`src/rtl/multicycle_controller.sv`:
```
// Moore control FSM for the multicycle MIPS datapath: sequences fetch/decode/execute/
// memory/writeback on a shared ALU and memory, with a MemReady handshake and sticky trap.
module multicycle_controller (
  input  logic       clk,
  input  logic       reset_n,
  input  logic [5:0] Opcode,
  input  logic [5:0] Funct,
  input  logic       Zero,
  input  logic       MemReady,
  output logic       PCEn,
  output logic       IorD,
  output logic       MemWrite,
  output logic       IRWrite,
  output logic       RegDst,
  output logic       MemtoReg,
  output logic       RegWrite,
  output logic       ALUSrcA,
  output logic [1:0] ALUSrcB,
  output logic [1:0] PCSrc,
  output logic [2:0] ALUControl,
  output logic       Error,
  output logic [3:0] State
);

  localparam logic [3:0] S_FETCH    = 4'd0;
  localparam logic [3:0] S_DECODE   = 4'd1;
  localparam logic [3:0] S_MEMADR   = 4'd2;
  localparam logic [3:0] S_MEMREAD  = 4'd3;
  localparam logic [3:0] S_MEMWB    = 4'd4;
  localparam logic [3:0] S_MEMWRITE = 4'd5;
  localparam logic [3:0] S_EXECUTE  = 4'd6;
  localparam logic [3:0] S_ALUWB    = 4'd7;
  localparam logic [3:0] S_BRANCH   = 4'd8;
  localparam logic [3:0] S_ADDIEX   = 4'd9;
  localparam logic [3:0] S_ADDIWB   = 4'd10;
  localparam logic [3:0] S_JUMP     = 4'd11;
  localparam logic [3:0] S_ERROR    = 4'd12;

  localparam logic [5:0] OP_RTYPE = 6'b000000;
  localparam logic [5:0] OP_LW    = 6'b100011;
  localparam logic [5:0] OP_SW    = 6'b101011;
  localparam logic [5:0] OP_BEQ   = 6'b000100;
  localparam logic [5:0] OP_ADDI  = 6'b001000;
  localparam logic [5:0] OP_J     = 6'b000010;

  localparam logic [1:0] ALUOP_ADD   = 2'd0;
  localparam logic [1:0] ALUOP_SUB   = 2'd1;
  localparam logic [1:0] ALUOP_FUNCT = 2'd2;
  localparam logic [1:0] ALUOP_NONE  = 2'd3;

  logic [3:0] r_state;
  logic [3:0] w_next;
  logic [3:0] w_st;
  logic [1:0] w_aluop;
  logic       w_pcwrite;
  logic       w_branch;
  logic       w_irwrite;
  logic       w_memwrite;
  logic       w_regwrite;

  function automatic logic funct_legal(input logic [5:0] f);
    case (f)
      6'b100000, 6'b100010, 6'b100100, 6'b100101, 6'b101010: funct_legal = 1'b1;
      default:                                               funct_legal = 1'b0;
    endcase
  endfunction

  function automatic logic [2:0] alu_decode(input logic [1:0] op, input logic [5:0] f);
    case (op)
      ALUOP_ADD: alu_decode = 3'b010;
      ALUOP_SUB: alu_decode = 3'b110;
      ALUOP_FUNCT: begin
        case (f)
          6'b100000: alu_decode = 3'b010;
          6'b100010: alu_decode = 3'b110;
          6'b100100: alu_decode = 3'b000;
          6'b100101: alu_decode = 3'b001;
          6'b101010: alu_decode = 3'b111;
          default:   alu_decode = 3'b000;
        endcase
      end
      default: alu_decode = 3'b000;
    endcase
  endfunction

  always_ff @(posedge clk) begin
    if (!reset_n) r_state <= S_FETCH;
    else          r_state <= w_next;
  end

  always_comb begin
    w_next = S_FETCH;
    case (r_state)
      S_FETCH:    w_next = MemReady ? S_DECODE : S_FETCH;
      S_DECODE: begin
        case (Opcode)
          OP_RTYPE:    w_next = funct_legal(Funct) ? S_EXECUTE : S_ERROR;
          OP_LW, OP_SW: w_next = S_MEMADR;
          OP_BEQ:      w_next = S_BRANCH;
          OP_ADDI:     w_next = S_ADDIEX;
          OP_J:        w_next = S_JUMP;
          default:     w_next = S_ERROR;
        endcase
      end
      S_MEMADR:   w_next = (Opcode == OP_SW) ? S_MEMWRITE : S_MEMREAD;
      S_MEMREAD:  w_next = MemReady ? S_MEMWB : S_MEMREAD;
      S_MEMWB:    w_next = S_FETCH;
      S_MEMWRITE: w_next = MemReady ? S_FETCH : S_MEMWRITE;
      S_EXECUTE:  w_next = S_ALUWB;
      S_ALUWB:    w_next = S_FETCH;
      S_BRANCH:   w_next = S_FETCH;
      S_ADDIEX:   w_next = S_ADDIWB;
      S_ADDIWB:   w_next = S_FETCH;
      S_JUMP:     w_next = S_FETCH;
      S_ERROR:    w_next = S_ERROR;
      default:    w_next = S_FETCH;
    endcase
  end

  // While reset_n is low the outputs look like FETCH, with every strobe held off below.
  assign w_st = reset_n ? r_state : S_FETCH;

  always_comb begin
    w_aluop    = ALUOP_NONE;
    w_pcwrite  = 1'b0;
    w_branch   = 1'b0;
    w_irwrite  = 1'b0;
    w_memwrite = 1'b0;
    w_regwrite = 1'b0;
    IorD       = 1'b0;
    RegDst     = 1'b0;
    MemtoReg   = 1'b0;
    ALUSrcA    = 1'b0;
    ALUSrcB    = 2'b00;
    PCSrc      = 2'b00;
    case (w_st)
      S_FETCH: begin
        ALUSrcB   = 2'b01;
        w_aluop   = ALUOP_ADD;
        w_irwrite = MemReady;
        w_pcwrite = MemReady;
      end
      S_DECODE: begin
        ALUSrcB = 2'b11;
        w_aluop = ALUOP_ADD;
      end
      S_MEMADR: begin
        ALUSrcA = 1'b1;
        ALUSrcB = 2'b10;
        w_aluop = ALUOP_ADD;
      end
      S_MEMREAD: IorD = 1'b1;
      S_MEMWB: begin
        MemtoReg   = 1'b1;
        w_regwrite = 1'b1;
      end
      S_MEMWRITE: begin
        IorD       = 1'b1;
        w_memwrite = 1'b1;
      end
      S_EXECUTE: begin
        ALUSrcA = 1'b1;
        w_aluop = ALUOP_FUNCT;
      end
      S_ALUWB: begin
        RegDst     = 1'b1;
        w_regwrite = 1'b1;
      end
      S_BRANCH: begin
        ALUSrcA  = 1'b1;
        w_aluop  = ALUOP_SUB;
        PCSrc    = 2'b01;
        w_branch = 1'b1;
      end
      S_ADDIEX: begin
        ALUSrcA = 1'b1;
        ALUSrcB = 2'b10;
        w_aluop = ALUOP_ADD;
      end
      S_ADDIWB:  w_regwrite = 1'b1;
      S_JUMP: begin
        PCSrc     = 2'b10;
        w_pcwrite = 1'b1;
      end
      default: ;
    endcase
  end

  assign PCEn       = reset_n & (w_pcwrite | (w_branch & Zero));
  assign MemWrite   = reset_n & w_memwrite;
  assign IRWrite    = reset_n & w_irwrite;
  assign RegWrite   = reset_n & w_regwrite;
  assign ALUControl = alu_decode(w_aluop, Funct);
  assign Error      = (w_st == S_ERROR);
  assign State      = r_state;

endmodule
```
`config.mk`:
```
export PLATFORM = ihp-sg13g2
export DESIGN_NAME = multicycle_controller
export DESIGN_NICKNAME = d
export VERILOG_FILES = /design/src/rtl/multicycle_controller.sv
export SDC_FILE = /design/constraint.sdc
export NUM_CORES = 1
export LEC_CHECK = 0
export BUFFER_PORTS_ARGS = -buffer_cell sg13g2_buf_2
export CAP_MARGIN = 20
export CORE_AREA = 18 18 81 84
export DETAILED_ROUTE_END_ITERATION = 16
export DIE_AREA = 0 0 99 102
export PLACE_DENSITY = 0.61
export SETUP_SLACK_MARGIN = 0.3
export SYNTH_ARGS = -nofsm -noshare
export SYNTH_HDL_FRONTEND = slang
export SYNTH_SLANG_ARGS = --single-unit
```
`constraint.sdc`:
```
create_clock -name clk -period 0.9 [get_ports clk]
set_input_delay 0.09 -clock clk [delete_from_list [all_inputs] [get_ports clk]]
set_output_delay 0.09 -clock clk [all_outputs]
set_load 0.05 [all_outputs]
```
# Word level (Yosys, flattened, before mapping)
# Index checks and enable logic that the tools add are counted.
dict set report totals {
  ff_bits 4
  in_bits 16
  output_inout_bits 20
  elab_cells 74
}
dict set report op_classes {
  eq_ne 31
  muxes 25
  n_bitwise 6
  n_reduce_logical 11
}
# cell n
set op_table {}
lappend op_table {{6-bit == test, second input constant} 7}
lappend op_table {{4-bit one-hot mux with 8 select lines} 1}
lappend op_table {{4-bit == test, second input constant} 7}
lappend op_table {{4-bit by 3-bit == test with 1-bit output, second input constant} 6}
lappend op_table {{4-bit one-hot mux with 5 select lines} 1}
lappend op_table {{4-bit by 2-bit == test with 1-bit output, second input constant} 4}
lappend op_table {{1-bit 2-to-1 mux} 12}
lappend op_table {{2-bit one-hot mux with 3 select lines} 2}
lappend op_table {{3-bit one-hot mux with 4 select lines} 1}
lappend op_table {{3-bit 2-to-1 mux} 3}
lappend op_table {{3-bit one-hot mux with 3 select lines} 1}
lappend op_table {{4-bit by 1-bit == test with 1-bit output, second input constant} 2}
lappend op_table {{4-bit zero test} 2}
lappend op_table {{4-bit 2-to-1 mux} 2}
lappend op_table {{4-bit OR reduction} 2}
lappend op_table {{6-bit by 2-bit == test with 1-bit output, second input constant} 1}
lappend op_table {{6-bit by 3-bit == test with 1-bit output, second input constant} 1}
lappend op_table {{6-bit by 4-bit == test with 1-bit output, second input constant} 1}
lappend op_table {{6-bit zero test} 1}
lappend op_table {{2-bit OR reduction} 3}
lappend op_table {{1-bit bitwise AND} 5}
lappend op_table {{5-bit OR reduction} 1}
lappend op_table {{2-bit one-hot mux with 2 select lines} 1}
lappend op_table {{3-bit OR reduction} 1}
lappend op_table {{5 further kinds} 5}

# Logic depth before layout (Yosys ltp)
# Gate-level depths: netlist of run 1.
dict set report depth {
  word_depth 8
  ltp_mapped 6
}

# Worst setup path after synthesis of run 1
# No wires, ideal clock.
dict set report synth_timing {
  path_kind {register to output}
  start {register r_state[2], in the netlist State[2]}
  end {output ALUControl[0]}
  t_arrival_ns 1.334
  required_time_ns 0.810
  setup_slack_ns -0.524
  path_stages_with_launch 4
  path_buffers 1
  cell_sequence {dfrbpq_1 -> buf_2 -> nand2_1 -> nor4_1}
}
dict set report synth_via {
  elab_chain_len 6
  elab_cells_between_ends 13
}
# item line
set synth_rtl {}
lappend synth_rtl {{start, declared} 51} ;# logic [3:0] r_state;
lappend synth_rtl {{start signal, assigned} 88} ;# else r_state <= w_next;
lappend synth_rtl {{4-bit 2-to-1 mux *} 121} ;# assign w_st = reset_n ? r_state : S_FETCH;
lappend synth_rtl {{4-bit == test (tied with other cells)} 136} ;# case (w_st)
lappend synth_rtl {{4-bit OR reduction (no line)} -}
lappend synth_rtl {{2-bit one-hot mux with 3 select lines *} 136}
lappend synth_rtl {{2-bit == test (tied with other cells)} 69} ;# case (op)
lappend synth_rtl {{3-bit one-hot mux with 3 select lines *} 69}
lappend synth_rtl {{end, declared} 20} ;# output logic [2:0] ALUControl,
# Every way passes the cells marked *; elsewhere a longest branch is shown, timed or not.

# Worst setup path in the final report of run 1
dict set report layout_timing {
  start {register r_state[2], in the netlist State[2]}
  end {output MemtoReg}
}
dict set report layout_via {
  elab_chain_len 3
}
# item line
set layout_rtl {}
lappend layout_rtl {{4-bit 2-to-1 mux} 121}
lappend layout_rtl {{4-bit by 3-bit == test with 1-bit output} 136}
lappend layout_rtl {{1-bit 2-to-1 mux} 136}
lappend layout_rtl {{end, declared} 15} ;# output logic MemtoReg,
# Every way passes these cells.

==> flow_summary.yaml, run 1 <==
outcome:
  status: "finished with violations"
  violations: "setup timing"
global_routing:
  grt_usage_pct: 6.45
  first_global_vias: 1106
  grt_overflow: 0
  grt_pass1_wl_mm: 7.30
  antenna_found_initial: 0
  grt_max_degree: 9
pwr:
  swShare_pct: 35.7
  intPower_w: 0.000661
  worst_ir_drop_vdd_mv: 3.15
  power.leakage_nw: 113
  power.density_mw_per_mm2: 382
  p_switching_w: 0.000367
  seqPwrFrac_pct: 27.3
  combPwrFrac_pct: 62.0
  power_frac_clock_pct: 10.8
timing:
  fin_crit_ns: 1.06
  hold_viol_final: 0
  relSlewSlack_pct: 92.5
  slew_violations: 0
  finalClockSkew_ns: 0.00268
  layout_setup_ws_ns: -0.162
  rsz0062_at_grt: "true"
  period_share_pct: 118
  fanout_violations: 0
  setup_viol: 20
  worst_pin_slew_ns: 0.188
  fin_setup_tns_ns: -2.58
  fmax_ghz: 0.942
route:
  num_vias: 1176
  drt-wirelength-per-cell_microns: 22.9
  drt-metal2-wl_mm: 2.91
  via_per_inst: 5.50
  wl_metal4_microns: 249
  post-route-drc-count: 0
  antenna_left: 0
  finalWirelength_mm: 4.90
  route.metal3.wl_mm: 1.74
  top_layer_used: "Metal4"
  drt-initial-drc-count: 127
  first_pass_iters: 4
hold_path:
  hp-class: "in2reg"
job:
  maxCapViolations: 0
setup_path:
  cpMostUsedCell: "buf_1"
  crit_required_ns: 0.81
  crit_chain: "buf_1, buf_1, buf_1, nand2_2, nor3_2, buf_8"
  critPathLaunchType: "register"
  critPathMaxFanout: 6
  cp.arrival_ns: 0.97
  slowest_stage: "dfrbpq_2"
  worstSetupPathType: "reg2out"
  endpoint_kind: "output port"
  cp_slowest_stage_delay_ns: 0.22
cts:
  path_clk_slew_ns: 0.03
  cts_buffer_depth: 2
  cts-root-buf: "buf_2"
  insertion_delay_ns: 0.14
  cts-buffers-inserted: 3
  htreeDepth: 1
  cts.sinks: 4
  cts_tree: "done"
floorplan:
  die_w_microns: 99
  ios: 36
  rows: 17
  dieArea_sq_mm: 0.0101
  taps: 0
  start_util_pct: 33.1
  die_y_microns: 102
  core_area_sq_mm: 0.00401
placement:
  place.gp.congestion: 0.533
  place_ws_ns: -0.0362
  dp_hpwl_mm: 3.36
  portBuffers: 35
yosys:
  synth.avg_cell_area_sq_um: 11.8
  synth-compound-area-share_pct: 17.5
  yosysSeqAreaShare_pct: 14.8
  postSynthCellCount: 113
  synth_comb_area_leader: "simple AND/OR/NAND/NOR gates"
  synth_seq_cells: 4
  synth_xor_area_share_pct: 5.46
  ys_warn_count: 1
  muxShareOfSynthArea_pct: 2.73
  synth_cell_types: 32
  synth_ff_type: "dfrbpq_1"
  syn_area_sq_mm: 0.00133
  synth-simple-area-share_pct: 48.6
layout:
  diodes: 0
  area_growth_pct: 103
  nNetsFinal: 232
  largest_reg_flops: 4
  layout-drive-gt1-share_pct: 49.5
==> metal layers <==
layer | up-vias | global-route usage [%]
Metal3 | 45 | 8.44
Metal5 | - | 0
Metal2 | 538 | 18.4
Metal4 | 0 | 0
Metal1 | 593 | -
==> worst max-delay path, delay by kind of cell, from the launching register on <==
family                 cells  cell delay, ns
buffers and inverters      4            0.35
AND/OR/NAND/NOR            2            0.27
flip-flops                 1            0.22
==> synthesized netlist by cell type, drive strengths merged, types with 3 or more instances <==
library cell | n | share of area, %
nor2 | 16 | 9.3
nand3 | 7 | 4.8
nor3 | 7 | 5.3
o21ai | 11 | 7.5
xor2 | 3 | 3.3
dfrbpq | 4 | 15
a21oi | 9 | 6.1
nand2 | 8 | 4.4
and2 | 3 | 2.0
or2 | 3 | 2.0
nor2b | 7 | 5.1
inv | 4 | 2.0
buf | 5 | 8.3
nand2b | 9 | 7.0
nor4 | 4 | 4.9
==> power by group through the flow <==
stage	logic, W	registers, W	clock network, W
finish	0.000637	0.000280	0.000111
global route	0.000675	0.000283	0.000128
floorplan	0.000253	0.000307	0
detailed placement	0.000414	0.000284	0
global placement	0.000408	0.000285	0
CTS	0.000577	0.000283	0.000115
==> placed cells by master (no fill, tap or decap), types with 4 or more instances in the layout <==
cell       n
buf_1     39
buf_2     35
buf_8     24
o21ai_1   11
nor2_1     9
a21oi_2    8
nand3_1    7
nand2b_1   7
nor2_2     7
dfrbpq_2   4
tiehi      4
nor3_2     4
nor2b_1    4
nand2_2    4
nor4_2     4
nand2_1    4
==> worst paths after layout <==
kind | from | endpoint | slack, ns | cells past startpoint
max | State[2] | MemtoReg | -0.16 | 6
min | Opcode[0] | State[0] | 0.28 | 5
max reg2reg | State[1] | State[0] | -0.12 | 7
min reg2reg | State[2] | State[1] | 0.59 | 5
==> kinds of logic (layout without fill, tap and decap cells) <==
group           Yosys count  in the layout
mux                       2              2
xor+xnor                  5              5
compound gates           24             24
flops                     4              4
simple gates             68             68
other cells               1              4
buf+inv                   9            107
==> final cells by class <==
| class | count | area [sq um] |
|---|---|---|
| Fill cell | 205 | 1320 |
| Timing Repair Buffer | 100 | 1270 |
| Multi-Input combinational cell | 99 | 1120 |
| Sequential cell | 4 | 203 |
| Inverter | 4 | 39.9 |
| Tie cell | 4 | 29.0 |
| Clock buffer | 3 | 27.2 |
==> stage by stage <==
step | area (sq um) | util [%] | power, W | hold slack [ns] | instances
2_1_floorplan | 1460 | - | 0.000561 | 0.220 | 116
3_3_place_gp | 1940 | 48.3 | 0.000693 | 0.395 | 183
3_5_place_dp | 1940 | 48.3 | 0.000698 | 0.399 | 183
5_1_grt | 2690 | 67.1 | 0.00109 | 0.286 | 214
6_report | 2690 | 67.1 | 0.00103 | 0.277 | 214
4_1_cts | 2530 | 63.0 | 0.000975 | 0.252 | 202
==> timing repair <==
| action | in CTS | in global routing |
|---|---|---|
| pin swaps | 20 | 13 |
| endpoints found under the setup margin | 24 | 24 |
| hold buffers | 0 | 0 |
| endpoints found under the hold margin | 0 | 0 |
| gates resized for setup | 69 | 15 |
| setup buffers | 16 | 12 |
(Power assumes the default switching activity.)
==> inputs of run 2 (changes only) <==
--- a/config.mk
+++ b/config.mk
@@ -11,4 +11,5 @@
 export DETAILED_ROUTE_END_ITERATION = 16
 export DIE_AREA = 0 0 99 102
+export MAX_ROUTING_LAYER = Metal4
 export PLACE_DENSITY = 0.61
 export SETUP_SLACK_MARGIN = 0.3
==> constraint.sdc (replaced) <==
create_clock -name clk -period 0.9 [get_ports clk]
set_input_delay 0.18 -clock clk [delete_from_list [all_inputs] [get_ports clk]]
set_output_delay 0.18 -clock clk [all_outputs]
set_load 0.05 [all_outputs]
==> flow_summary.yaml, run 2 (synthesis gave the netlist of run 1 again) <==
layout:
  multi_input_area_sq_mm: 0.00110
  final_common_cell: "buf_1"
  finalNonFillerCells: 211
  final_util_pct: 65.4
  n_fill_cell: 221
  layout-drive-gt1-share_pct: 44.5
  nNetsFinal: 229
  seq_area_sq_um: 203
  area_growth_pct: 97.5
  layout_common_cells: "buf_1, buf_8, buf_2"
  design_area_sq_mm: 0.00262
  largest_reg_flops: 4
  diodes: 0
cts:
  hold_buffers: 0
  cts-root-buf: "buf_2"
  cts_buffer_depth: 2
  cts-buffers-inserted: 3
  insertion_delay_ns: 0.13
  cts.sinks: 4
  cts_tree: "done"
  htreeDepth: 1
  path_clk_slew_ns: 0.03
timing:
  finalClockSkew_ns: 0.00222
  period_share_pct: 119
  fanout_violations: 0
  layout_setup_ws_ns: -0.174
  rsz0062_at_grt: "true"
  relSlewSlack_pct: 92.0
  hold_viol_final: 0
  fmax_ghz: 0.931
  fin_crit_ns: 1.07
  worst_pin_slew_ns: 0.202
  slew_violations: 0
  setup_viol: 20
route:
  drt-metal2-wl_mm: 2.68
  post-route-drc-count: 0
  wl_metal4_microns: 161
  num_vias: 1085
  drt-initial-drc-count: 114
  route.metal3.wl_mm: 1.47
  finalWirelength_mm: 4.31
  drt-wirelength-per-cell_microns: 20.4
  antenna_left: 0
  via_per_inst: 5.14
  first_pass_iters: 4
placement:
  dp_hpwl_mm: 3.41
  place.gp.congestion: 0.657
  placed_cells: 198
  portBuffers: 35
  placed_area_sq_mm: 0.00212
floorplan:
  taps: 0
  rows: 17
  die_y_microns: 102
  dieArea_sq_mm: 0.0101
  ios: 36
  start_util_pct: 33.1
  core_area_sq_mm: 0.00401
  die_w_microns: 99
setup_path:
  critPathMaxFanout: 7
  regToRegSetupSlack_ns: -0.11
  critPathLaunchType: "register"
  worstSetupPathType: "reg2out"
  cp.arrival_ns: 0.89
  endpoint_kind: "output port"
  cp-startpoint: "State[1]"
  slowest_stage: "dfrbpq_2"
  regToRegStartpoint: "State[1]"
  crit_chain: "buf_1, nand2b_2, or2_1, buf_2, a21oi_2, buf_8"
  rr_worst_depth: 7
  crit_required_ns: 0.72
  timing.rr.end: "State[0]"
  endpoint: "ALUSrcB[1]"
  cp_slowest_stage_delay_ns: 0.23
pwr:
  fin_total_pwr_w: 0.000983
  power.density_mw_per_mm2: 375
  worst_ir_drop_vdd_mv: 5.87
  power.leakage_nw: 112
global_routing:
  antenna_found_initial: 0
  grt_usage_pct: 8.32
  grt_overflow: 0
  grt_pass1_wl_mm: 6.99
  first_global_vias: 1096
  grt_max_degree: 8
hold_path:
  hp-class: "in2reg"
job:
  maxCapViolations: 0
outcome:
  violations: "setup timing"
  status: "finished with violations"
run 2: through the flow:
step	setup slack [ns]	TNS [ns]	hold slack, ns
global placement	-0.131	-0.784	0.513
detailed placement	-0.165	-1.04	0.513
global route	-0.238	-3.66	0.420
finish	-0.174	-2.29	0.402
CTS	-0.164	-2.45	0.386
floorplan	-0.211	-1.94	0.310
run 2: worst max-delay path, delay by kind of cell, from the launching register on:
kind	cells	cell delay, ns
buffers and inverters	3	0.29
DFF	1	0.23
and+or+nand+nor	2	0.16
AOI/OAI and AO/OA	1	0.08
run 2: area by class of cell:
class | count | share of cell area [%]
Tie cell | 4 | 1.11
Clock buffer | 3 | 1.04
Sequential cell | 4 | 7.75
Inverter | 4 | 1.31
Multi-Input combinational cell | 99 | 42.1
Timing Repair Buffer | 97 | 46.7
run 2: power by group:
part	total, W	internal (W)	switching (W)
registers	0.000280	0.000265	0.0000155
clock network	0.000105	0.0000649	0.0000404
logic	0.000597	0.000308	0.000289
run 2: worst min path at each step:
stage	cells after the start	end	slack (ns)	start
finish	4	State[2]	0.40	Opcode[3]
global route	4	State[2]	0.42	Opcode[3]
CTS	4	State[2]	0.39	Opcode[3]
detailed placement	4	State[3]	0.51	State[2]
global placement	4	State[3]	0.51	State[0]
floorplan	2	State[0]	0.31	reset_n
run 2: layer usage:
layer,track usage [%],vias up,share of wire [%]
Metal4,0,0,3.7
Metal5,-,-,0
Metal3,7.62,33,34
Metal1,-,591,-
Metal2,17.5,461,62
run 2: what timing repair did:
item,in CTS,in global routing
pin swaps,21,12
setup buffers,6,4
endpoints found under the hold margin,0,0
setup endpoints to repair,24,24
resized for setup,53,4
==> inputs of run 3 (changes only) <==
CELL_PAD_IN_SITES_DETAIL_PLACEMENT = 1   (was not set)
CELL_PAD_IN_SITES_GLOBAL_PLACEMENT = 1   (was not set)
PLACE_DENSITY = 0.8   (was 0.61)
==> flow_summary.yaml, run 3 (synthesis gave the netlist of run 1 again) <==
placement:
  portBuffers: 35
  dp_hpwl_mm: 4.14
  place.gp.congestion: 0.662
  placed_area_sq_mm: 0.00208
global_routing:
  grt_usage_pct: 11.1
  grt_overflow: 0
  first_global_vias: 1173
  grt_pass1_wl_mm: 8.68
  grt_max_degree: 9
  antenna_found_initial: 0
route:
  drt-wirelength-per-cell_microns: 28.5
  first_pass_iters: 4
  num_vias: 1268
  drt-initial-drc-count: 106
  post-route-drc-count: 0
  via_per_inst: 6.01
  antenna_left: 0
  finalWirelength_mm: 6.02
job:
  maxCapViolations: 0
timing:
  hold_slack_ns: 0.413
  fin_setup_tns_ns: -3.50
  relSlewSlack_pct: 92.0
  layout_setup_ws_ns: -0.230
  slew_violations: 0
  finalClockSkew_ns: 0.00116
  fanout_violations: 0
  period_share_pct: 126
  hold_viol_final: 0
  worst_pin_slew_ns: 0.201
  fmax_ghz: 0.885
  rsz0062_at_grt: "true"
  setup_viol: 20
  fin_crit_ns: 1.13
cts:
  cts_tree: "done"
  cts_buffer_depth: 2
  cts.sinks: 4
  path_clk_slew_ns: 0.03
  insertion_delay_ns: 0.13
  htreeDepth: 1
  cts-root-buf: "buf_2"
  cts-buffers-inserted: 3
setup_path:
  crit_required_ns: 0.72
  critPathLaunchType: "register"
  endpoint_kind: "output port"
  critPathMaxFanout: 7
  cp.arrival_ns: 0.95
  worstSetupPathType: "reg2out"
layout:
  design_area_sq_mm: 0.00267
  final_common_cell: "buf_1"
  final_util_pct: 66.7
  nNetsFinal: 229
  diodes: 0
  largest_reg_flops: 4
  layout-drive-gt1-share_pct: 47.4
  area_growth_pct: 101
  layout_common_cells: "buf_1, buf_2, buf_8"
pwr:
  worst_ir_drop_vdd_mv: 1.75
  power.leakage_nw: 85.6
  power.density_mw_per_mm2: 387
floorplan:
  die_w_microns: 99
  dieArea_sq_mm: 0.0101
  rows: 17
  taps: 0
  core_area_sq_mm: 0.00401
  die_y_microns: 102
  start_util_pct: 33.1
  ios: 36
outcome:
  violations: "setup timing"
  status: "finished with violations"
hold_path:
  hp-class: "in2reg"
## run 3: cell count changes in the layout (fill, tap and decap cells not counted), moves of 2 or more
cell,change
nor2b_2,-2
nor2b_1,+2
buf_1,-5
buf_16,+2
buf_2,+5
buf_8,-2
## run 3: final cells by class
| class | instances | area [sq um] |
|---|---|---|
| inverters | 4 | 27.2 |
| tie cells | 4 | 29.0 |
| flip-flops and latches | 4 | 203 |
| multi-input cells | 99 | 1110 |
| clock buffers | 3 | 27.2 |
| fillers | 299 | 1340 |
| repair buffers | 97 | 1280 |
## run 3: routing by layer
metal	routed length, microns	track usage (%)	part of all wire, %
Metal2	3750	24.9	62
Metal4	341	0.0940	5.7
Metal5	0	-	0
Metal3	1940	8.77	32
## run 3: power by group
part / internal, W / switching (W) / total (W)
logic: 0.000327 / 0.000321 / 0.000648
clock network: 0.0000648 / 0.0000407 / 0.000106
registers: 0.000265 / 0.0000150 / 0.000280
total: 0.000657 / 0.000377 / 0.00103
## run 3: worst max-delay path, cell delays in order (launching register included)
cell and delay (ns):
dfrbpq_2 0.23, buf_1 0.13, buf_8 0.10, nand2_2 0.06, buf_1 0.08, nor2_1 0.07
buf_4 0.14
## run 3: worst paths after layout
check | to | start | slack, ns | cells after the start
worst min register to register | State[3] | State[0] | 0.54 | 4
worst min-delay path | State[2] | Opcode[3] | 0.41 | 4
worst max-delay path | RegDst | State[1] | -0.23 | 6
worst max register to register | State[1] | State[3] | -0.13 | 9
## run 3: through the flow
step	worst slack, ns	std cells	power [W]
after CTS	-0.188	204	0.000980
after global placement	-0.135	193	0.000722
final	-0.230	211	0.00103
after floorplan	-0.211	116	0.000565
after global routing	-0.340	211	0.00109
after detailed placement	-0.193	193	0.000743
## run 3: timing repair
action	CTS	global route
gates resized for setup	50	12
setup buffers	8	7
hold buffers	0	0
endpoints found under the setup margin	24	24
pin swaps	14	13
